This run uses the ASAP7 PDK with modified .lib files. The gates' delay, capacitance and power values were changed, so the results differ from those of the original ASAP7. The other PDK files (.lef, .gds, wire RC) are unchanged.

### config.mk
export PLATFORM = asap7
export DESIGN_NAME = seq_mult
export DESIGN_NICKNAME = d
export VERILOG_FILES = /design/src/rtl/seq_mult.sv
export SDC_FILE = /design/constraint.sdc
export NUM_CORES = 1
export LEC_CHECK = 0
export BUFFER_PORTS_ARGS = -buffer_cell BUFx4_ASAP7_75t_R
export CORE_MARGIN = 0.75
export CORE_UTILIZATION = 50
export CORNER = TC
export CTS_CLUSTER_DIAMETER = 8
export DETAILED_ROUTE_END_ITERATION = 6
export GPL_TIMING_DRIVEN = 0
export PLACE_DENSITY_LB_ADDON = 0.12
export SETUP_SLACK_MARGIN = 40.0
export SLEW_MARGIN = 40
export SYNTH_ARGS = -nofsm -noshare
export SYNTH_HDL_FRONTEND = slang
export SYNTH_SLANG_ARGS = --single-unit
export TC_NLDM_LIB_FILES = /design/modified/asap7sc7p5t_AO_RVT_TT_nldm_211120.lib /design/modified/asap7sc7p5t_INVBUF_RVT_TT_nldm_220122.lib /design/modified/asap7sc7p5t_OA_RVT_TT_nldm_211120.lib /design/modified/asap7sc7p5t_SIMPLE_RVT_TT_nldm_211120.lib /design/modified/asap7sc7p5t_SEQ_RVT_TT_nldm_220123.lib
### constraint.sdc
# times in ps, capacitances in fF
create_clock -name clk -period 480 [get_ports clk]
set_input_delay 0 -clock clk [delete_from_list [all_inputs] [get_ports clk]]
set_output_delay 0 -clock clk [all_outputs]
set_load 0.5 [all_outputs]
### src/rtl/seq_mult.sv
// seq_mult: a sequential shift-add multiplier with a start/done handshake.
// It multiplies two WIDTH-bit operands over WIDTH iteration cycles and
// produces a 2*WIDTH-bit product.
//
// Optional feature macro: SEQ_MULT_SIGNED_EN
//   defined   : signed_mode selects two's-complement operands and product.
//   undefined : signed_mode is ignored and every operation is unsigned.
//
// Ports:
//   clk         rising-edge system clock
//   rst         synchronous, active-high reset
//   start       request; sampled only in IDLE
//   mcand       multiplicand, captured on an accepted start
//   mplier      multiplier, captured on an accepted start
//   signed_mode 1 = two's-complement operation (captured on an accepted start)
//   busy        high whenever the state is not IDLE
//   done        one-cycle pulse; product is valid in that cycle
//   product     result register; holds its value until the next done
module seq_mult #(
  parameter int unsigned WIDTH = 4
) (
  input  logic               clk,
  input  logic               rst,
  input  logic               start,
  input  logic [WIDTH-1:0]   mcand,
  input  logic [WIDTH-1:0]   mplier,
  input  logic               signed_mode,
  output logic               busy,
  output logic               done,
  output logic [2*WIDTH-1:0] product
);

  localparam int unsigned PW = 2 * WIDTH;
  localparam int unsigned CW = $clog2(WIDTH + 1);

  typedef enum logic [1:0] {
    IDLE = 2'd0,
    RUN  = 2'd1,
    DONE = 2'd2
  } state_t;

  state_t           state;
  state_t           state_next;
  logic [PW-1:0]    acc;
  logic [PW-1:0]    acc_next;
  logic [PW-1:0]    mcand_sh;
  logic [WIDTH-1:0] mplier_sh;
  logic [CW-1:0]    cnt;
  logic [WIDTH-1:0] mcand_mag;
  logic [WIDTH-1:0] mplier_mag;
  logic [PW-1:0]    product_next;
  logic             last_iter;

`ifdef SEQ_MULT_SIGNED_EN
  logic neg;
  logic neg_in;

  // Operand magnitudes; -2^(WIDTH-1) maps to 2^(WIDTH-1) as an unsigned value.
  always_comb begin
    mcand_mag  = mcand;
    mplier_mag = mplier;
    neg_in     = 1'b0;
    if (signed_mode) begin
      if (mcand[WIDTH-1]) mcand_mag = WIDTH'(~mcand + 1'b1);
      if (mplier[WIDTH-1]) mplier_mag = WIDTH'(~mplier + 1'b1);
      neg_in = mcand[WIDTH-1] ^ mplier[WIDTH-1];
    end
  end

  // Final sign fix-up; negating zero yields zero, so no special case needed.
  always_comb begin
    product_next = acc_next;
    if (neg) product_next = PW'(~acc_next + 1'b1);
  end
`else
  logic unused_signed_mode;

  assign unused_signed_mode = signed_mode;

  always_comb begin
    mcand_mag    = mcand;
    mplier_mag   = mplier;
    product_next = acc_next;
  end
`endif

  // One shift-add step: the multiplicand is pre-shifted so it always sits at
  // the weight of the multiplier bit currently in position 0.
  always_comb begin
    acc_next = acc;
    if (mplier_sh[0]) acc_next = acc + mcand_sh;
  end

  assign last_iter = (cnt == CW'(1));

  // State register.
  always_ff @(posedge clk) begin
    if (rst) state <= IDLE;
    else     state <= state_next;
  end

  // Next-state logic.
  always_comb begin
    state_next = state;
    case (state)
      IDLE:    if (start) state_next = RUN;
      RUN:     if (last_iter) state_next = DONE;
      DONE:    state_next = IDLE;
      default: state_next = IDLE;
    endcase
  end

  // Datapath and registered outputs. The product and done are loaded on the
  // edge that enters DONE so both are visible during the DONE cycle.
  always_ff @(posedge clk) begin
    if (rst) begin
      acc       <= '0;
      mcand_sh  <= '0;
      mplier_sh <= '0;
      cnt       <= '0;
      product   <= '0;
      done      <= 1'b0;
      busy      <= 1'b0;
`ifdef SEQ_MULT_SIGNED_EN
      neg       <= 1'b0;
`endif
    end else begin
      done <= 1'b0;
      busy <= (state_next != IDLE);
      case (state)
        IDLE: begin
          if (start) begin
            acc       <= '0;
            mcand_sh  <= PW'(mcand_mag);
            mplier_sh <= mplier_mag;
            cnt       <= CW'(WIDTH);
`ifdef SEQ_MULT_SIGNED_EN
            neg       <= neg_in;
`endif
          end
        end
        RUN: begin
          acc       <= acc_next;
          mcand_sh  <= mcand_sh << 1;
          mplier_sh <= mplier_sh >> 1;
          cnt       <= cnt - 1'b1;
          if (last_iter) begin
            product <= product_next;
            done    <= 1'b1;
          end
        end
        default: ;
      endcase
    end
  end

endmodule

### asap7_excerpts/config.mk
# Excerpt of asap7/config.mk
# The design's config.mk overrides what is set with ?=.
export DONT_USE_CELLS          = *x1p*_ASAP7* *xp*_ASAP7*
export DONT_USE_CELLS          += SDF* ICG*
export IO_PLACER_H             ?= M4
export IO_PLACER_V             ?= M5
export MIN_ROUTING_LAYER       ?= M2
export MIN_CLK_ROUTING_LAYER   ?= M4
export MAX_ROUTING_LAYER       ?= M7
### asap7_excerpts/tech.lef
# Excerpt of asap7/lef/asap7_tech_1x_201209.lef
LAYER M2
  TYPE ROUTING ;
  DIRECTION HORIZONTAL ;
  WIDTH 0.018 ;
  PITCH 0.045 0.036 ;
END M2
LAYER M3
  TYPE ROUTING ;
  DIRECTION VERTICAL ;
  PITCH 0.036 ;
  WIDTH 0.018 ;
END M3
LAYER M4
  TYPE ROUTING ;
  DIRECTION HORIZONTAL ;
  PITCH 0.048 ;
  WIDTH 0.024 ;
END M4
LAYER M5
  TYPE ROUTING ;
  DIRECTION VERTICAL ;
  PITCH 0.048 ;
  WIDTH 0.024 ;
END M5
LAYER M6
  TYPE ROUTING ;
  DIRECTION HORIZONTAL ;
  PITCH 0.064 ;
  WIDTH 0.032 ;
END M6
LAYER M7
  TYPE ROUTING ;
  DIRECTION VERTICAL ;
  PITCH 0.064 ;
  WIDTH 0.032 ;
  TYPE ROUTING ;
  DIRECTION VERTICAL ;
END M7
# Excerpt of asap7/lef/asap7sc7p5t_28_R_1x_220121a.lef
SITE asap7sc7p5t
  CLASS CORE ;
  SIZE 0.054 BY 0.270 ;
END asap7sc7p5t
### asap7_excerpts/setRC.tcl
# Excerpt of asap7/setRC.tcl
# Resistance in kohm and capacitance in fF, per um of wire. Final timing uses extracted values instead.
set_layer_rc -layer M2 -resistance 4.62311E-02 -capacitance 1.84542E-01
set_layer_rc -layer M3 -resistance 3.63251E-02 -capacitance 1.53955E-01
set_layer_rc -layer M4 -resistance 2.03083E-02 -capacitance 1.89434E-01
set_layer_rc -layer M5 -resistance 1.93005E-02 -capacitance 1.71593E-01
set_layer_rc -layer M6 -resistance 1.18619E-02 -capacitance 1.76146E-01
set_layer_rc -layer M7 -resistance 1.25311E-02 -capacitance 1.47030E-01
set_wire_rc -signal -resistance 3.23151E-02 -capacitance 1.73323E-01
set_wire_rc -clock -resistance 5.13971E-02 -capacitance 1.44549E-01
### asap7_excerpts/modified/cells.lib
/* Modified .lib (not the original ASAP7 values) */
/* An excerpt, not the whole library; the values are the modified ones that the flow read. Cells:
   for some kinds of gate, the type with the most instances after synthesis (run 1). Some cells of
   the worst setup path after synthesis (run 1) are included. Delay tables are given for some arcs
   of that path, cut to the rows and columns near its slews and loads. Of an arc's conditions, only
   those that set its delay on the path are kept. Further tables are examples, with their first few
   index points only. Units and nominal conditions, the same in each file, are given once. Other
   cells, attributes and tables are omitted. */
/* /design/modified/asap7sc7p5t_AO_RVT_TT_nldm_211120.lib (modified) */
library (asap7sc7p5t_AO_RVT_TT_nldm_211120) {
  delay_model : table_lookup;
  capacitive_load_unit (1,ff);
  leakage_power_unit : "1pW";
  time_unit : "1ps";
  voltage_unit : "1V";
  nom_voltage : 0.7;
  lu_table_template (delay_template_7x7_x1) {
    variable_1 : input_net_transition;
    variable_2 : total_output_net_capacitance;
  }
  cell (AO221x1_ASAP7_75t_R) {
    area : 0.1458;
    leakage_power () {
      value : 270.443;
    }
    pin (Y) {
      direction : output;
      function : "(A1 * A2) + (B1 * B2) + (C)";
      timing () {
        related_pin : "C";
        timing_sense : positive_unate;
        timing_type : combinational;
        when : "(A1 * !A2 * !B1 * !B2)";
        cell_rise (delay_template_7x7_x1) {
          index_1 ("10, 20");
          index_2 ("0.72, 1.44");
          values ( \
            "24.424, 28.4799", \
            "28.6256, 32.6609" \
          );
        }
      }
    }
    pin (A1) {
      direction : input;
      capacitance : 0.509663;
    }
    pin (A2) {
      direction : input;
      capacitance : 0.472614;
    }
    pin (B1) {
      direction : input;
      capacitance : 0.559263;
    }
    pin (B2) {
      direction : input;
      capacitance : 0.52375;
    }
    pin (C) {
      direction : input;
      capacitance : 0.520191;
    }
  }
}
/* /design/modified/asap7sc7p5t_INVBUF_RVT_TT_nldm_220122.lib (modified) */
library (asap7sc7p5t_INVBUF_RVT_TT_nldm_211120) {
  lu_table_template (delay_template_7x7_x1) {
    variable_1 : input_net_transition;
    variable_2 : total_output_net_capacitance;
  }
  cell (BUFx2_ASAP7_75t_R) {
    area : 0.0729;
    leakage_power () {
      value : 279.673;
    }
    pin (Y) {
      direction : output;
      function : "A";
      timing () {
        related_pin : "A";
        timing_sense : positive_unate;
        timing_type : combinational;
        cell_rise (delay_template_7x7_x1) {
          index_1 ("5, 10");
          index_2 ("1.44, 2.88");
          values ( \
            "15.2538, 18.2403", \
            "16.855, 19.7787" \
          );
        }
      }
    }
    pin (A) {
      direction : input;
      capacitance : 0.614421;
    }
  }
  cell (INVx1_ASAP7_75t_R) {
    area : 0.04374;
    leakage_power () {
      value : 101.294;
    }
    pin (Y) {
      direction : output;
      function : "!A";
      timing () {
        related_pin : "A";
        timing_sense : negative_unate;
        timing_type : combinational;
        cell_fall (delay_template_7x7_x1) {
          index_1 ("20, 40, 80");
          index_2 ("2.88, 5.76");
          values ( \
            "18.0337, 27.1431", \
            "24.0915, 34.348", \
            "32.5327, 46.1996" \
          );
        }
      }
    }
    pin (A) {
      direction : input;
      capacitance : 0.805906;
    }
  }
}
/* /design/modified/asap7sc7p5t_OA_RVT_TT_nldm_211120.lib (modified) */
library (asap7sc7p5t_OA_RVT_TT_nldm_211120) {
  lu_table_template (delay_template_7x7_x1) {
    variable_1 : input_net_transition;
    variable_2 : total_output_net_capacitance;
  }
  power_lut_template (power_template_7x7_x1) {
    variable_1 : input_transition_time;
    variable_2 : total_output_net_capacitance;
  }
  cell (OA211x2_ASAP7_75t_R) {
    area : 0.11664;
    pin (Y) {
      direction : output;
      function : "(A1 * B * C) + (A2 * B * C)";
      timing () {
        related_pin : "A2";
        timing_sense : positive_unate;
        timing_type : combinational;
        cell_rise (delay_template_7x7_x1) {
          index_1 ("10, 20");
          index_2 ("1.44, 2.88");
          values ( \
            "36.1044, 41.6491", \
            "40.1874, 45.7737" \
          );
        }
      }
    }
    pin (A1) {
      direction : input;
      capacitance : 0.502735;
    }
    pin (A2) {
      direction : input;
      capacitance : 0.532415;
    }
    pin (B) {
      direction : input;
      capacitance : 0.405626;
    }
    pin (C) {
      direction : input;
      capacitance : 0.416588;
    }
  }
  cell (OAI22x1_ASAP7_75t_R) {
    area : 0.1458;
    leakage_power () {
      value : 232.246;
    }
    pin (Y) {
      direction : output;
      function : "(!A1 * !A2) + (!B1 * !B2)";
      internal_power () {
        related_pin : "B2";
        when : "(!A1 * A2 * !B1)";
        rise_power (power_template_7x7_x1) {
          index_1 ("5, 10, 20");
          index_2 ("0.72, 1.44, 2.88");
          values ( \
            "0.271845, 0.272438, 0.273541", \
            "0.267541, 0.267645, 0.270611", \
            "0.263916, 0.265349, 0.267194" \
          );
        }
      }
    }
    pin (A1) {
      direction : input;
      capacitance : 1.10238;
    }
    pin (A2) {
      direction : input;
      capacitance : 1.24445;
    }
    pin (B1) {
      direction : input;
      capacitance : 1.00811;
    }
    pin (B2) {
      direction : input;
      capacitance : 1.15544;
    }
  }
}
/* /design/modified/asap7sc7p5t_SIMPLE_RVT_TT_nldm_211120.lib (modified) */
library (asap7sc7p5t_SIMPLE_RVT_TT_nldm_211120) {
  lu_table_template (delay_template_7x7_x1) {
    variable_1 : input_net_transition;
    variable_2 : total_output_net_capacitance;
  }
  power_lut_template (power_template_7x7_x1) {
    variable_1 : input_transition_time;
    variable_2 : total_output_net_capacitance;
  }
  cell (AND2x2_ASAP7_75t_R) {
    area : 0.08748;
    leakage_power () {
      value : 344.508;
    }
    pin (Y) {
      direction : output;
      function : "(A * B)";
      timing () {
        related_pin : "A";
        timing_sense : positive_unate;
        timing_type : combinational;
        cell_rise (delay_template_7x7_x1) {
          index_1 ("5, 10");
          index_2 ("1.44, 2.88");
          values ( \
            "17.267, 20.451", \
            "18.3433, 21.5178" \
          );
        }
      }
      internal_power () {
        related_pin : "B";
        rise_power (power_template_7x7_x1) {
          index_1 ("5, 10");
          index_2 ("1.44, 2.88, 5.76");
          values ( \
            "0.187354, 0.195836, 0.204521", \
            "0.183735, 0.192124, 0.201008" \
          );
        }
      }
    }
    pin (A) {
      direction : input;
      capacitance : 0.642824;
    }
    pin (B) {
      direction : input;
      capacitance : 0.700008;
    }
  }
  cell (MAJx2_ASAP7_75t_R) {
    area : 0.13122;
    leakage_power () {
      value : 452.274;
    }
    pin (Y) {
      direction : output;
      function : "(A * B) + (A * C) + (B * C)";
      timing () {
        related_pin : "C";
        timing_sense : positive_unate;
        timing_type : combinational;
        when : "(A * !B)";
        cell_rise (delay_template_7x7_x1) {
          index_1 ("40, 80, 160, 320");
          index_2 ("1.44, 2.88");
          values ( \
            "40.804, 45.7431", \
            "49.1068, 54.1833", \
            "60.5933, 65.9525", \
            "75.0209, 80.9811" \
          );
        }
      }
    }
    pin (A) {
      direction : input;
      capacitance : 0.645427;
    }
    pin (B) {
      direction : input;
      capacitance : 1.21793;
    }
    pin (C) {
      direction : input;
      capacitance : 1.03573;
    }
  }
  cell (NAND2x1_ASAP7_75t_R) {
    area : 0.08748;
    leakage_power () {
      value : 221.702;
    }
    pin (Y) {
      direction : output;
      function : "(!A) + (!B)";
      timing () {
        related_pin : "A";
        timing_sense : negative_unate;
        timing_type : combinational;
        cell_rise (delay_template_7x7_x1) {
          index_1 ("5, 10");
          index_2 ("0.72, 1.44, 2.88");
          values ( \
            "13.6978, 17.6105, 25.2421", \
            "15.9621, 20.0033, 27.6094" \
          );
        }
      }
    }
    pin (A) {
      direction : input;
      capacitance : 1.15851;
    }
    pin (B) {
      direction : input;
      capacitance : 1.15869;
    }
  }
  cell (NOR2x1_ASAP7_75t_R) {
    area : 0.08748;
    leakage_power () {
      value : 153.457;
    }
    pin (Y) {
      direction : output;
      function : "(!A * !B)";
      timing () {
        related_pin : "A";
        timing_sense : negative_unate;
        timing_type : combinational;
        cell_rise (delay_template_7x7_x1) {
          index_1 ("5, 10, 20");
          index_2 ("0.72, 1.44, 2.88");
          values ( \
            "8.73638, 11.3774, 16.5801", \
            "10.1517, 12.8136, 18.0434", \
            "12.3989, 15.3609, 20.6188" \
          );
        }
      }
    }
    pin (A) {
      direction : input;
      capacitance : 1.46199;
    }
    pin (B) {
      direction : input;
      capacitance : 1.48508;
    }
  }
  cell (OR2x2_ASAP7_75t_R) {
    area : 0.08748;
    leakage_power () {
      value : 376.967;
    }
    pin (Y) {
      direction : output;
      function : "(A) + (B)";
      timing () {
        related_pin : "A";
        timing_sense : positive_unate;
        timing_type : combinational;
        cell_rise (delay_template_7x7_x1) {
          index_1 ("5, 10");
          index_2 ("1.44, 2.88, 5.76");
          values ( \
            "16.4473, 19.4463, 24.8112", \
            "18.0155, 21.0287, 26.3961" \
          );
        }
      }
    }
    pin (A) {
      direction : input;
      capacitance : 0.511784;
    }
    pin (B) {
      direction : input;
      capacitance : 0.525972;
    }
  }
  cell (XNOR2x2_ASAP7_75t_R) {
    area : 0.16038;
    leakage_power () {
      value : 572.42;
    }
    pin (Y) {
      direction : output;
      function : "(A * B) + (!A * !B)";
    }
    pin (A) {
      direction : input;
      capacitance : 1.2839;
    }
    pin (B) {
      direction : input;
      capacitance : 1.24126;
    }
  }
  cell (XOR2x2_ASAP7_75t_R) {
    area : 0.16038;
    pin (Y) {
      direction : output;
      function : "(A * !B) + (!A * B)";
      timing () {
        related_pin : "B";
        timing_sense : negative_unate;
        timing_type : combinational;
        when : "A";
        cell_rise (delay_template_7x7_x1) {
          index_1 ("10, 20, 40");
          index_2 ("1.44, 2.88");
          values ( \
            "36.3314, 40.3494", \
            "40.0038, 44.0213", \
            "46.2326, 50.3199" \
          );
        }
      }
    }
    pin (A) {
      direction : input;
      capacitance : 1.2155;
    }
    pin (B) {
      direction : input;
      capacitance : 1.28308;
    }
  }
}
/* /design/modified/asap7sc7p5t_SEQ_RVT_TT_nldm_220123.lib (modified) */
library (asap7sc7p5t_SEQ_RVT_TT_nldm_220123) {
  lu_table_template (delay_template_7x7) {
    variable_1 : input_net_transition;
    variable_2 : total_output_net_capacitance;
  }
  power_lut_template (passive_power_template_7x1) {
    variable_1 : input_transition_time;
  }
  cell (DFFHQNx1_ASAP7_75t_R) {
    area : 0.2916;
    leakage_power () {
      value : 500.827;
    }
    pin (QN) {
      direction : output;
      function : "IQN";
      timing () {
        related_pin : "CLK";
        timing_sense : non_unate;
        timing_type : rising_edge;
        cell_rise (delay_template_7x7) {
          index_1 ("5, 10");
          index_2 ("1.44, 2.88");
          values ( \
            "70.9091, 81.782", \
            "73.2809, 84.1561" \
          );
        }
      }
    }
    pin (CLK) {
      direction : input;
      capacitance : 0.626652;
      internal_power () {
        when : "(!D * !QN)";
        fall_power (passive_power_template_7x1) {
          index_1 ("5, 10");
          values ( \
            "0.602529, 0.598925" \
          );
        }
      }
    }
    pin (D) {
      direction : input;
      capacitance : 0.737645;
    }
    ff (IQN,IQNN) {
      clocked_on : "CLK";
      next_state : "!D";
    }
  }
}
(results with the modified .lib)
# == The excerpt's cells in the synthesized netlist (run 1) ==
# synth_cell_usage
cell,n,total_area_um2
DFFHQNx1,35,10.206
INVx1,27,1.181
AND2x2,25,2.187
BUFx2,12,0.875
OAI22x1,11,1.604
NAND2x1,11,0.962
AO221x1,10,1.458
NOR2x1,9,0.787
OA211x2,7,0.816
XNOR2x2,5,0.802
XOR2x2,5,0.802
MAJx2,4,0.525
OR2x2,4,0.350
types not in the excerpt (22),69,7.975
all cells,234,30.531

# == Worst setup path after synthesis (run 1), arc by arc ==
# OpenSTA, ideal clock, no wires.
# synth_path_start
kind,reg2reg
launch_clk_at_ps,0.0
# synth_path_arcs
cell,arc,edge_in_out,input_slew_ps,output_load_fF,arc_delay_ps,out_arrival_ps
DFFHQNx1,CLK to QN,rise to rise,0.0,2.73,78.3,78.3
INVx1,A to Y,rise to fall,49.1,3.26,27.5,105.7
FAx1,B to CON,fall to rise,31.6,2.32,54.6,160.4
MAJx2,C to Y,rise to rise,80.1,0.98,47.5,207.9
OAI21x1,A2 to Y,rise to fall,16.9,3.04,23.5,231.4
XOR2x2,B to Y,fall to rise,33.1,2.62,47.4,278.8
OA211x2,A2 to Y,rise to rise,19.3,0.51,36.3,315.1
AO221x1,C to Y,rise to rise,14.2,0.74,26.3,341.4
# synth_capture
arrival_time_ps,341.4
t_required_ps,450.6
setup_slack_ps,109.2

(results with the modified .lib)
==> results of run 1 <==
==> power by group through the flow <==
stage          Sequential (µW)  Clock (µW)  Combinational, µW
4_1_cts                   98.9        51.6               37.1
3_3_place_gp               103           0               33.2
3_5_place_dp               103           0               33.3
6_report                  98.9        51.2               37.3
5_1_grt                   99.1        54.1               39.1
2_1_floorplan              102           0               27.6
==> metal layers <==
layer	global-route usage	wire, µm	up-vias
M5	0.0226	11	0
M6	0	0	0
M4	0.0230	49	21
M2	0.189	229	1190
M7	0	0	-
M3	0.168	281	129
M1	-	-	923
==> cells in the mapped netlist (5+ instances only) <==
master | instances | area (µm²)
XOR2x2_ASAP7_75t_R | 5 | 0.802
AOI21x1_ASAP7_75t_R | 10 | 1.17
AND2x2_ASAP7_75t_R | 25 | 2.19
OA211x2_ASAP7_75t_R | 7 | 0.816
AO221x1_ASAP7_75t_R | 10 | 1.46
XNOR2x2_ASAP7_75t_R | 5 | 0.802
INVx1_ASAP7_75t_R | 27 | 1.18
DFFHQNx1_ASAP7_75t_R | 35 | 10.2
OAI22x1_ASAP7_75t_R | 11 | 1.60
AND3x1_ASAP7_75t_R | 16 | 1.40
NOR2x1_ASAP7_75t_R | 9 | 0.787
NAND2x1_ASAP7_75t_R | 11 | 0.962
BUFx2_ASAP7_75t_R | 12 | 0.875
==> stage by stage <==
stage	std cells	setup slack, ps	instance area (µm²)	power [µW]
floorplan	234	109	30.5	130
global route	342	75.5	36.6	192
detailed placement	308	92.3	34.0	136
global placement	308	92.6	34.0	136
finish	342	86.0	36.6	187
CTS	342	88.8	36.6	188
==> state kept, by name, summed over array words and instances, names as in the netlist <==
signal     cells
acc            8
busy           1
cnt            3
done           1
mcand_sh       8
mplier_sh      4
product        8
state          2
==> repair_timing <==
item	4_1_cts	5_1_grt
gates resized for setup	0	0
endpoints found under the setup margin	0	0
hold endpoints to repair	9	0
hold buffers	26	0
==> worst register-to-register path, stage by stage, from the launching register on <==
cell and delay, ps:
DFFHQNx1_ASAP7_75t_R 96, INVx1_ASAP7_75t_R 30, FAx1_ASAP7_75t_R 59, MAJx2_ASAP7_75t_R 49, OAI21x1_ASAP7_75t_R 26, OA22x2_ASAP7_75t_R 54
NAND2x1_ASAP7_75t_R 25, AO221x1_ASAP7_75t_R 38
==> kinds of logic (layout without fill, tap and decap cells) <==
kind of cell / Yosys count / after routing / share of synthesized area
AOI/OAI and AO/OA: 64 / 64 / 0.284
xor gates and xnor gates: 11 / 11 / 0.0583
adders and majority gates: 5 / 5 / 0.0239
buffers and inverters: 44 / 96 / 0.0807
DFF: 35 / 35 / 0.334
and+or+nand+nor: 75 / 75 / 0.219
==> worst max-delay path by stage <==
stage	start	end	slack, ps	depth (start not counted)
2_1_floorplan	mcand_sh[1]	acc[4]	109	7
3_3_place_gp	mcand_sh[0]	acc[6]	93	7
3_5_place_dp	mcand_sh[1]	acc[6]	92	7
4_1_cts	mcand_sh[0]	acc[6]	89	7
5_1_grt	mcand_sh[0]	acc[6]	75	7
6_report	mcand_sh[1]	acc[6]	86	7
==> area by class of cell <==
type                    instances  area share
flip-flops and latches         35       0.279
inverters                      28      0.0339
plain buffers                  16      0.0335
well taps                      56      0.0446
clock buffers                   8      0.0191
repair buffers                 44       0.102
multi-input cells             155       0.488
==> qor.json, run 1 <==
{
  "cells_and_area": {
    "mostFrequentLayoutCell": "BUFx2_ASAP7_75t_R",
    "layout_cell_share_with_drive_strength_beyond_1": 0.462,
    "multi_input_comb_area_um2": 17.9,
    "layout-area-overhead-vs-synth_pct": 19.9,
    "regArea_um2": 10.2,
    "final_net_count": 298,
    "layout.cells.most_common_list": "BUFx2_ASAP7_75t_R (43), DFFHQNx1_ASAP7_75t_R (35), INVx1_ASAP7_75t_R (27)",
    "antenna_cells_inserted": 0,
    "final_core_util": 0.623,
    "n_fill_cell": 322
  },
  "floorplan": {
    "row_cnt": 28,
    "die_width_um": 9.31,
    "core-area_um2": 58.8,
    "die_y_um": 9.31,
    "start_util": 0.519,
    "die-area_um2": 86.8,
    "io-pin-count": 22
  },
  "critical_path": {
    "timing.critical_path.to_type": "flip-flop",
    "crit_path_top_delay_cell": "DFFHQNx1_ASAP7_75t_R",
    "worstPathBufferInverterCount": 1,
    "worst_path_max_stage_delay_ps": 96,
    "setup.worst_path.class": "reg -> reg",
    "crit_required_ps": 511,
    "cp-start-kind": "flip-flop",
    "r2r_start": "mcand_sh[1]",
    "critical_path.max_fanout": 5,
    "worst-endpoint-arrival_ps": 425,
    "reg2regPathDepth": 7,
    "cp_cell_sequence": "INVx1 -> FAx1 -> MAJx2 -> OAI21x1 -> OA22x2 -> NAND2x1 -> AO221x1",
    "rr_endpoint": "acc[6]",
    "cpLargestDelayFamily": "compound AO/OA/AOI/OAI gates",
    "ff2ff_setup_slack_ps": 86
  },
  "hold_path": {
    "worst_hold_startpoint": "start",
    "hold_path.class": "in -> reg",
    "worst_min_delay_path_endpoint": "mcand_sh[1]",
    "hold_depth": 4
  },
  "drt": {
    "route.detailed.drc": 0,
    "wl_per_cell_um": 1.68,
    "wirelength_um": 573,
    "vias": 2263,
    "detailedRoute.firstPassIterationCount": 4,
    "drt-vias-per-instance": 6.62,
    "drtAntennaViolNets": 0,
    "drtIter0Drc": 24
  },
  "timing": {
    "setup_violations": 0,
    "grt_setup_unrepaired": "no",
    "timing.final.crit_share": 0.821,
    "max_freq_ghz": 2.54,
    "slew_headroom": 0.634,
    "finalHoldViolCount": 0,
    "worst_case_hold_slack_ps": 1.46,
    "drv_slew": 0,
    "worst_clock_skew_ps": 4.61,
    "timing_worst_slew_pin_value_ps": 117,
    "final.min_clock_period_ps": 394,
    "setup_tns_ps": 0
  },
  "logic_synthesis": {
    "ys_warn_count": 1,
    "syn_nets": 247,
    "count_of_mapped_cells_out_of_synthesis": 234,
    "post_synthesis_cell_area_um2": 30.5,
    "post_synth_num_cell_types": 35,
    "synth_seq_cells": 35,
    "sequential_element_share_of_the_synthesized_area": 0.334,
    "ys.flop_type": "DFFHQNx1_ASAP7_75t_R",
    "async_flop_share": 0,
    "syn_avg_cell_area_um2": 0.130
  },
  "power_and_ir_drop": {
    "cellPowerDensity_mw_per_mm2": 5120,
    "power.share.clock": 0.273,
    "cellLeakagePower_uw": 0.0709,
    "total_switching_power_uw": 61.7,
    "power.share.sequential": 0.528,
    "part_of_the_total_power_dissipated_in_combinational_logic": 0.199,
    "worst_supply_voltage_drop_on_vdd_mv": 1.24,
    "power_switching_share": 0.329,
    "internal_cell_power_uw": 126
  },
  "global_routing": {
    "grt_pass1_wl_um": 909,
    "gr-usage-all-layers": 0.0829,
    "via_count_of_the_first_global_routing_pass": 1989,
    "globalRouteOverflowTotal": 0,
    "grt_max_degree": 11
  },
  "clocking": {
    "tritoncts": "done",
    "clk_latency_ps": 50,
    "cts.clk_slew.worst_paths_ps": 35,
    "cts_made_buffers": 5,
    "cts_root_buffer": "BUFx2_ASAP7_75t_R",
    "htree_num_levels": 2,
    "post-cts-setup-buffers": 0,
    "cts-root-to-sink-buffers": 2,
    "clock_sinks": 35
  },
  "placed_design": {
    "dp_hpwl_um": 421,
    "place.gp.congestion": 0.555,
    "numPortBuffers": 18
  },
  "run": {
    "drv_cap": 0
  },
  "status": {
    "run_status": "finished, final reports clean"
  }
}
No activity file was read; power rests on OpenSTA's default activity.
==> run 2: changes to the inputs <==
--- a/config.mk
+++ b/config.mk
@@ -5,6 +5,7 @@
 export SDC_FILE = /design/constraint.sdc
 export NUM_CORES = 1
 export LEC_CHECK = 0
+export ABC_AREA = 1
 export BUFFER_PORTS_ARGS = -buffer_cell BUFx4_ASAP7_75t_R
 export CORE_MARGIN = 0.75
 export CORE_UTILIZATION = 50
==> constraint.sdc (replaced) <==
# times in ps, capacitances in fF
create_clock -name clk -period 370 [get_ports clk]
set_input_delay 0 -clock clk [delete_from_list [all_inputs] [get_ports clk]]
set_output_delay 0 -clock clk [all_outputs]
set_load 0.5 [all_outputs]
(results with the modified .lib)
==> run 2 against run 1 <==
Utilization decreased by 1.3 points. Sequential power increased by 26%. Non-clock buffer count shrank 8. Critical endpoint unchanged. Final area fell by 4.1%. Clock skew rose by 0.080 ps. Die area decreased by 3.6%. Clock power grew 25%. Combinational power up 1%.
==> qor.json, run 2 <==
{
  "floorplan": {
    "core-area": {"value": 57.6, "unit": "µm²", "change": "-2.1%"},
    "die_y": {"value": 9.15, "unit": "µm", "change": "-1.8%"},
    "die-area": {"value": 83.6, "unit": "µm²", "change": "-3.6%"},
    "row_cnt": {"value": 28, "change": "unchanged"},
    "die_width": {"value": 9.15, "unit": "µm", "change": "-1.8%"},
    "start_util": {"value": 0.508, "change": "-0.0115"},
    "io-pin-count": {"value": 22, "change": "unchanged"}
  },
  "timing": {
    "drv_slew": {"value": 0, "change": "unchanged"},
    "finalHoldViolCount": {"value": 0, "change": "unchanged"},
    "grt_setup_unrepaired": "yes",
    "setup_tns": {"value": 0, "unit": "ps", "change": "unchanged"},
    "setup_violations": {"value": 0, "change": "unchanged"},
    "max_freq": {"value": 3.06, "unit": "GHz", "change": "+21%"},
    "timing.final.crit_share": {"value": 0.882, "change": "+0.0613"},
    "timing_worst_slew_pin_value": {"value": 77.4, "unit": "ps", "change": "-39.9 ps"},
    "worst_clock_skew": {"value": 4.69, "unit": "ps", "change": "+0.0803 ps"},
    "final.min_clock_period": {"value": 326, "unit": "ps", "change": "-67.6 ps"},
    "slew_headroom": {"value": 0.758, "change": "+0.125"}
  },
  "critical_path": {
    "cp-start-kind": "flip-flop",
    "worstPathBufferInverterCount": {"value": 1, "change": "unchanged"},
    "cpLargestDelayFamily": "flip-flops",
    "worst_path_max_stage_delay": {"value": 99, "unit": "ps", "change": "+4 ps"},
    "setup.worst_path.class": "reg -> reg",
    "cp_cell_sequence": "NOR2x2 -> FAx1 -> INVx1 -> AND3x2 -> AND2x2 -> OAI21x1 -> AND3x2 -> OAI21x1 -> AOI21x1",
    "timing.critical_path.to_type": "flip-flop",
    "critical_path.max_fanout": {"value": 3, "change": "-2"},
    "worst-endpoint-arrival": {"value": 358, "unit": "ps", "change": "-68 ps"},
    "crit_required": {"value": 401, "unit": "ps", "change": "-110 ps"},
    "crit_path_top_delay_cell": "DFFHQNx1_ASAP7_75t_R"
  },
  "cells_and_area": {
    "mostFrequentLayoutCell": "INVx1_ASAP7_75t_R",
    "layout_cell_share_with_drive_strength_beyond_1": {"value": 0.399, "change": "-0.0629"},
    "final_core_util": {"value": 0.610, "change": "-0.0128"},
    "layout-area-overhead-vs-synth_pct": 20.0,
    "multi_input_comb_area": {"value": 15.9, "unit": "µm²", "change": "-11%"},
    "finish.instance_area": {"value": 35.1, "unit": "µm²", "change": "-4.1%"},
    "antenna_cells_inserted": {"value": 0, "change": "unchanged"},
    "regArea": {"value": 10.2, "unit": "µm²", "change": "unchanged"},
    "n_fill_cell": {"value": 336, "change": "+4.3%"},
    "final_instance_count_without_filler_cells": {"value": 347, "change": "+1.5%"},
    "layout.cells.most_common_list": "INVx1_ASAP7_75t_R (40), DFFHQNx1_ASAP7_75t_R (35), AND2x2_ASAP7_75t_R (30)",
    "final_net_count": {"value": 303, "change": "+1.7%"},
    "layout_top_registers": "acc: 8 flops, mcand_sh: 8 flops, product: 8 flops"
  },
  "hold_path": {
    "hold_path.class": "in -> reg"
  },
  "placed_design": {
    "place_inst": {"value": 318, "change": "+3.2%"},
    "place.gp.congestion": {"value": 0.521, "change": "-6.2%"},
    "dpl-instance-area": {"value": 32.8, "unit": "µm²", "change": "-3.5%"},
    "numPortBuffers": {"value": 19, "change": "+1"},
    "dp_hpwl": {"value": 365, "unit": "µm", "change": "-13%"}
  },
  "drt": {
    "detailedRoute.firstPassIterationCount": {"value": 2, "change": "-2"},
    "drt-vias-per-instance": {"value": 5.92, "change": "-10%"},
    "vias": {"value": 2055, "change": "-9.2%"},
    "drtAntennaViolNets": {"value": 0, "change": "unchanged"},
    "wirelength": {"value": 493, "unit": "µm", "change": "-14%"},
    "wl_per_cell": {"value": 1.42, "unit": "µm", "change": "-15%"},
    "drtIter0Drc": {"value": 21, "change": "-13%"},
    "route.detailed.drc": {"value": 0, "change": "unchanged"}
  },
  "power_and_ir_drop": {
    "worst_supply_voltage_drop_on_vdd": {"value": 1.86, "unit": "mV", "change": "+50%"},
    "cellPowerDensity": {"value": 6470, "unit": "mW/mm²", "change": "+26%"},
    "cellLeakagePower": {"value": 0.0750, "unit": "µW", "change": "+5.8%"}
  },
  "global_routing": {
    "grt_pass1_wl": {"value": 857, "unit": "µm", "change": "-5.7%"},
    "grt_max_degree": {"value": 12, "change": "+1"},
    "gr-usage-all-layers": {"value": 0.0784, "change": "-0.00442"},
    "globalRouteOverflowTotal": {"value": 0, "change": "unchanged"},
    "via_count_of_the_first_global_routing_pass": {"value": 2024, "change": "+1.8%"}
  },
  "status": {
    "run_status": "finished, final reports clean"
  },
  "logic_synthesis": {
    "syn_nets": {"value": 256, "change": "+3.6%"},
    "count_of_mapped_cells_out_of_synthesis": {"value": 243, "change": "+3.8%"},
    "syn_avg_cell_area": {"value": 0.120, "unit": "µm²", "change": "-7.8%"},
    "post_synth_num_cell_types": {"value": 28, "change": "-20%"},
    "synth_seq_cells": {"value": 35, "change": "unchanged"},
    "post-synth-top-count-cell": "INVx1_ASAP7_75t_R",
    "ys.flop_type": "DFFHQNx1_ASAP7_75t_R",
    "async_flop_share": {"value": 0, "change": "unchanged"},
    "top_area_cell_type_share_of_the_netlist_area": {"value": 0.349, "change": "+0.0148"},
    "ys_warn_count": {"value": 1, "change": "unchanged"},
    "sequential_element_share_of_the_synthesized_area": {"value": 0.349, "change": "+0.0148"},
    "post_synthesis_cell_area": {"value": 29.2, "unit": "µm²", "change": "-4.3%"},
    "synth_area_leader_cell": "DFFHQNx1_ASAP7_75t_R",
    "cell_types_with_the_largest_area_share_after_synthesis": "DFFHQNx1_ASAP7_75t_R (35%), AND2x2_ASAP7_75t_R (9.0%), OAI21x1_ASAP7_75t_R (6.8%), INVx1_ASAP7_75t_R (6.0%), NOR2x1_ASAP7_75t_R (6.0%)",
    "yosys-top-cells-count": "INVx1_ASAP7_75t_R (40), DFFHQNx1_ASAP7_75t_R (35), AND2x2_ASAP7_75t_R (30), NOR2x1_ASAP7_75t_R (20), OAI21x1_ASAP7_75t_R (17)"
  },
  "run": {
    "drv_cap": {"value": 0, "change": "unchanged"}
  },
  "clocking": {
    "htree_num_levels": {"value": 2, "change": "unchanged"},
    "tritoncts": "done",
    "cts.clk_slew.worst_paths": {"value": 37, "unit": "ps", "change": "+2 ps"},
    "cts_root_buffer": "BUFx2_ASAP7_75t_R",
    "cts-root-to-sink-buffers": {"value": 2, "change": "unchanged"},
    "clock_sinks": {"value": 35, "change": "unchanged"},
    "cts_made_buffers": {"value": 5, "change": "unchanged"},
    "clk_latency": {"value": 50, "unit": "ps", "change": "about the same"}
  }
}
## run 2: changes by cell type in the layout (fill, tap and decap cells not counted), moves of 6 or more
cell	delta
OAI21x1_ASAP7_75t_R	+14
AO221x1_ASAP7_75t_R	-10
NOR2x1_ASAP7_75t_R	+11
BUFx2_ASAP7_75t_R	-21
AO21x1_ASAP7_75t_R	+12
BUFx3_ASAP7_75t_R	+6
INVx1_ASAP7_75t_R	+13
OR3x1_ASAP7_75t_R	+6
OAI22x1_ASAP7_75t_R	-9
AND3x1_ASAP7_75t_R	-11
## run 2: kinds of logic after synthesis
| family | Yosys count | synth area share |
|---|---|---|
| XOR/XNOR | 8 | 0.0439 |
| AO/OA/AOI/OAI | 65 | 0.247 |
| flip-flops | 35 | 0.349 |
| buffers and inverters | 53 | 0.106 |
| adder cells (fa/ha/maj) | 1 | 0.00698 |
| AND/OR/NAND/NOR | 81 | 0.247 |
## run 2: area by class of cell
type | count | share of cell area
Multi-Input combinational cell | 155 | 0.454
Sequential cell | 35 | 0.291
Timing Repair Buffer | 40 | 0.103
Inverter | 41 | 0.0515
Tap cell | 56 | 0.0465
Buffer | 12 | 0.0370
Clock buffer | 6 | 0.0133
Clock inverter | 2 | 0.00415
## run 2: per-stage QoR
step / setup WS (ps) / hold WS (ps) / power [µW]
finish: 43.6 / 2.50 / 227
global route: 28.1 / 1.46 / 234
CTS: 34.4 / 0.776 / 227
detailed placement: 27.3 / 35.1 / 165
global placement: 27.0 / 35.3 / 165
floorplan: 39.6 / 24.7 / 158
## run 2: worst reg2reg max path, stage delays in order (launching register included)
cell	delay [ps]
DFFHQNx1_ASAP7_75t_R	99
NOR2x2_ASAP7_75t_R	23
FAx1_ASAP7_75t_R	44
INVx1_ASAP7_75t_R	17
AND3x2_ASAP7_75t_R	22
AND2x2_ASAP7_75t_R	20
OAI21x1_ASAP7_75t_R	17
AND3x2_ASAP7_75t_R	30
OAI21x1_ASAP7_75t_R	16
AOI21x1_ASAP7_75t_R	19
## run 2: path summary, 6_finish.rpt
path	slack, ps	from	end	depth (start not counted)
setup / recovery	44	mcand_sh[0]	acc[6]	9
hold / removal	2	mcand[1]	mcand_sh[1]	4
setup reg to reg	44	mcand_sh[0]	acc[6]	9
hold reg to reg	89	product[3]	product[3]	3
## run 2: routing by layer
layer	up-vias	global-route usage	routed length [µm]
M2	1098	0.175	205
M6	0	0	0
M7	-	0	0
M1	872	-	-
M4	15	0.0221	24
M3	70	0.160	253
M5	0	0.0211	10
## run 2: where the power goes
| part | switching, µW | leakage, µW | internal (µW) |
|---|---|---|---|
| logic | 22.1 | 0.0569 | 15.6 |
| registers | 3.21 | 0.0169 | 122 |
| clock network | 48.7 | 0.00125 | 15.3 |
## run 2: repair_timing
item	in CTS	in global routing
hold buffers	11	1
setup endpoints to repair	16	18
resized for setup	0	1
hold endpoints to repair	14	1
pin swaps	1	1
setup buffers	5	4
==> run 3: changes to the inputs <==
--- a/config.mk
+++ b/config.mk
@@ -8,14 +8,14 @@
 export ABC_AREA = 1
 export BUFFER_PORTS_ARGS = -buffer_cell BUFx4_ASAP7_75t_R
 export CORE_MARGIN = 0.75
-export CORE_UTILIZATION = 50
+export CORE_UTILIZATION = 41
 export CORNER = TC
 export CTS_CLUSTER_DIAMETER = 8
 export DETAILED_ROUTE_END_ITERATION = 6
 export GPL_TIMING_DRIVEN = 0
 export PLACE_DENSITY_LB_ADDON = 0.12
 export SETUP_SLACK_MARGIN = 40.0
-export SLEW_MARGIN = 40
+export SLEW_MARGIN = 25
 export SYNTH_ARGS = -nofsm -noshare
 export SYNTH_HDL_FRONTEND = slang
 export SYNTH_SLANG_ARGS = --single-unit
(results with the modified .lib)
==> run 3 against run 2 <==
Non-clock buffer count shrank 1. Combinational power is essentially flat. Utilization decreased by 11 points. Worst hold slack better by 1.2 ps. Die area rose by 18%. Global-route usage decreased by 0.89 points. Sequential cell count did not move. Largest power group unchanged. Critical path type unchanged.
==> qor.json, run 3 (synthesis results as in run 2) <==
{
  "clocking": {
    "htree_num_levels": {"value": 2, "change": "unchanged"},
    "cts_made_buffers": {"value": 5, "change": "unchanged"},
    "cts.clk_slew.worst_paths": {"value": 36, "unit": "ps", "change": "-2 ps"},
    "clock_sinks": {"value": 35, "change": "unchanged"},
    "clk_latency": {"value": 52, "unit": "ps", "change": "about the same"},
    "cts_root_buffer": "BUFx2_ASAP7_75t_R",
    "cts-root-to-sink-buffers": {"value": 2, "change": "unchanged"},
    "tritoncts": "done"
  },
  "timing": {
    "max_freq": {"value": 3.06, "unit": "GHz", "change": "-0.27%"},
    "finalHoldViolCount": {"value": 0, "change": "unchanged"},
    "setup_tns": {"value": 0, "unit": "ps", "change": "unchanged"},
    "grt_setup_unrepaired": "yes",
    "final.min_clock_period": {"value": 327, "unit": "ps", "change": "+0.874 ps"},
    "timing_worst_slew_pin_value": {"value": 83.7, "unit": "ps", "change": "+6.35 ps"},
    "setup_violations": {"value": 0, "change": "unchanged"},
    "slew_headroom": {"value": 0.738, "change": "-0.0198"},
    "worst_clock_skew": {"value": 6.12, "unit": "ps", "change": "+1.43 ps"},
    "post-route-worst-setup-slack": {"value": 42.7, "unit": "ps", "change": "-0.874 ps"},
    "drv_slew": {"value": 0, "change": "unchanged"},
    "worst_case_hold_slack": {"value": 3.65, "unit": "ps", "change": "+1.15 ps"},
    "timing.final.crit_share": {"value": 0.885, "change": "+0.00236"}
  },
  "floorplan": {
    "start_util": {"value": 0.415, "change": "-0.0933"},
    "core-area": {"value": 70.5, "unit": "µm²", "change": "+22%"},
    "row_cnt": {"value": 31, "change": "+11%"},
    "die_width": {"value": 9.94, "unit": "µm", "change": "+8.7%"},
    "io-pin-count": {"value": 22, "change": "unchanged"},
    "die_y": {"value": 9.94, "unit": "µm", "change": "+8.7%"},
    "die-area": {"value": 98.9, "unit": "µm²", "change": "+18%"}
  },
  "cells_and_area": {
    "final_net_count": {"value": 302, "change": "-0.33%"},
    "layout.cells.most_common_list": "INVx1_ASAP7_75t_R (40), DFFHQNx1_ASAP7_75t_R (33), AND2x2_ASAP7_75t_R (29)",
    "layout_top_registers": "acc: 8 flops, mcand_sh: 8 flops, product: 8 flops",
    "finish.instance_area": {"value": 35.3, "unit": "µm²", "change": "+0.50%"},
    "mostFrequentLayoutCell": "INVx1_ASAP7_75t_R",
    "layout_cell_share_with_drive_strength_beyond_1": {"value": 0.403, "change": "+0.00482"},
    "layout-area-overhead-vs-synth_pct": 20.6,
    "antenna_cells_inserted": {"value": 0, "change": "unchanged"}
  },
  "hold_path": {
    "hold_path.class": "in -> reg"
  },
  "placed_design": {
    "dpl-instance-area": {"value": 33.0, "unit": "µm²", "change": "+0.53%"},
    "dp_hpwl": {"value": 376, "unit": "µm", "change": "+3.2%"},
    "post-place-ws": {"value": 24.0, "unit": "ps", "change": "-3.31 ps"},
    "numPortBuffers": {"value": 19, "change": "unchanged"},
    "place.gp.congestion": {"value": 0.516, "change": "-1.0%"}
  },
  "critical_path": {
    "critical_path.max_fanout": {"value": 3, "change": "unchanged"},
    "cp-start-kind": "flip-flop",
    "crit_required": {"value": 402, "unit": "ps", "change": "about the same"},
    "timing.critical_path.to_type": "flip-flop",
    "worst-endpoint-arrival": {"value": 359, "unit": "ps", "change": "about the same"},
    "setup.worst_path.class": "reg -> reg"
  },
  "drt": {
    "wl_per_cell": {"value": 1.46, "unit": "µm", "change": "+2.8%"},
    "detailedRoute.firstPassIterationCount": {"value": 4, "change": "+2"},
    "vias": {"value": 2033, "change": "-1.1%"},
    "drtAntennaViolNets": {"value": 0, "change": "unchanged"},
    "drt-vias-per-instance": {"value": 5.78, "change": "-2.5%"},
    "route.detailed.drc": {"value": 0, "change": "unchanged"},
    "wl_m4": {"value": 24, "unit": "µm", "change": "unchanged"},
    "wirelength": {"value": 514, "unit": "µm", "change": "+4.3%"},
    "m3_length": {"value": 256, "unit": "µm", "change": "+1.2%"},
    "detail_route.wirelength.m2": {"value": 222, "unit": "µm", "change": "+8.3%"},
    "drtIter0Drc": {"value": 41, "change": "+95%"}
  },
  "global_routing": {
    "via_count_of_the_first_global_routing_pass": {"value": 1971, "change": "-2.6%"},
    "grt_max_degree": {"value": 12, "change": "unchanged"},
    "grt_pass1_wl": {"value": 869, "unit": "µm", "change": "+1.4%"},
    "globalRouteOverflowTotal": {"value": 0, "change": "unchanged"},
    "gr-usage-all-layers": {"value": 0.0696, "change": "-0.00888"}
  },
  "status": {
    "run_status": "finished, final reports clean"
  },
  "run": {
    "drv_cap": {"value": 0, "change": "unchanged"}
  },
  "power_and_ir_drop": {
    "total_power": {"value": 228, "unit": "µW", "change": "+0.46%"},
    "cellPowerDensity": {"value": 6470, "unit": "mW/mm²", "change": "about the same"},
    "worst_supply_voltage_drop_on_vdd": {"value": 1.41, "unit": "mV", "change": "-24%"},
    "cellLeakagePower": {"value": 0.0751, "unit": "µW", "change": "+0.15%"}
  }
}
[run 3: cell count changes in the layout (fill, tap and decap cells not counted)]
cell                  change
AND2x4_ASAP7_75t_R        +1
BUFx3_ASAP7_75t_R         -1
AND2x2_ASAP7_75t_R        -1
DFFHQNx2_ASAP7_75t_R      +2
DFFHQNx1_ASAP7_75t_R      -2
[run 3: worst max-delay path, stage by stage (launching register included)]
cell	delay [ps]
DFFHQNx2_ASAP7_75t_R	104
NOR2x2_ASAP7_75t_R	20
FAx1_ASAP7_75t_R	40
INVx1_ASAP7_75t_R	19
AND3x2_ASAP7_75t_R	32
AND2x4_ASAP7_75t_R	19
OR3x1_ASAP7_75t_R	14
AND3x2_ASAP7_75t_R	27
OAI21x1_ASAP7_75t_R	15
AOI21x1_ASAP7_75t_R	18
[run 3: through the flow]
step / utilization / instances
after global routing: 0.500 / 352
after floorplan: - / 243
after global placement: 0.468 / 324
after detailed placement: 0.468 / 324
after CTS: 0.497 / 350
final: 0.500 / 352
[run 3: final cells by class]
class | count | area, µm²
timing repair buffer | 39 | 3.51
multi-input combinational | 155 | 16.0
sequential | 35 | 10.2
clock inverter | 2 | 0.146
fill | 391 | 35.2
tap | 62 | 1.81
clock buffer | 6 | 0.467
inverter | 41 | 1.81
buffer | 12 | 1.30
[run 3: path summary, 6_finish.rpt]
| kind | start | endpoint | slack [ps] | cells after the start |
|---|---|---|---|---|
| max | mcand_sh[0] | acc[6] | 43 | 9 |
| min | mcand[3] | mcand_sh[3] | 4 | 4 |
| max reg2reg | mcand_sh[0] | acc[6] | 43 | 9 |
| min reg2reg | product[3] | product[3] | 89 | 3 |
[run 3: timing repair]
| item | CTS | global route |
|---|---|---|
| gates resized for setup | 1 | 3 |
| pin swaps | 2 | 11 |
| setup buffers | 7 | 1 |
| endpoints found under the hold margin | 14 | 1 |
| hold buffers | 11 | 1 |
| endpoints found under the setup margin | 20 | 5 |
[run 3: power by group]
| part | switching (µW) | internal, µW |
|---|---|---|
| clock network | 49.9 | 15.3 |
| logic | 22.1 | 15.5 |
| registers | 3.11 | 122 |
[run 3: layer usage]
| layer | GRT usage | up-vias | share of wire |
|---|---|---|---|
| M1 | - | 870 | - |
| M2 | 0.155 | 1088 | 0.43 |
| M3 | 0.145 | 64 | 0.50 |
| M4 | 0.0203 | 11 | 0.047 |
| M5 | 0.0156 | 0 | 0.019 |
| M6 | 0 | 0 | 0 |
| M7 | 0 | - | 0 |
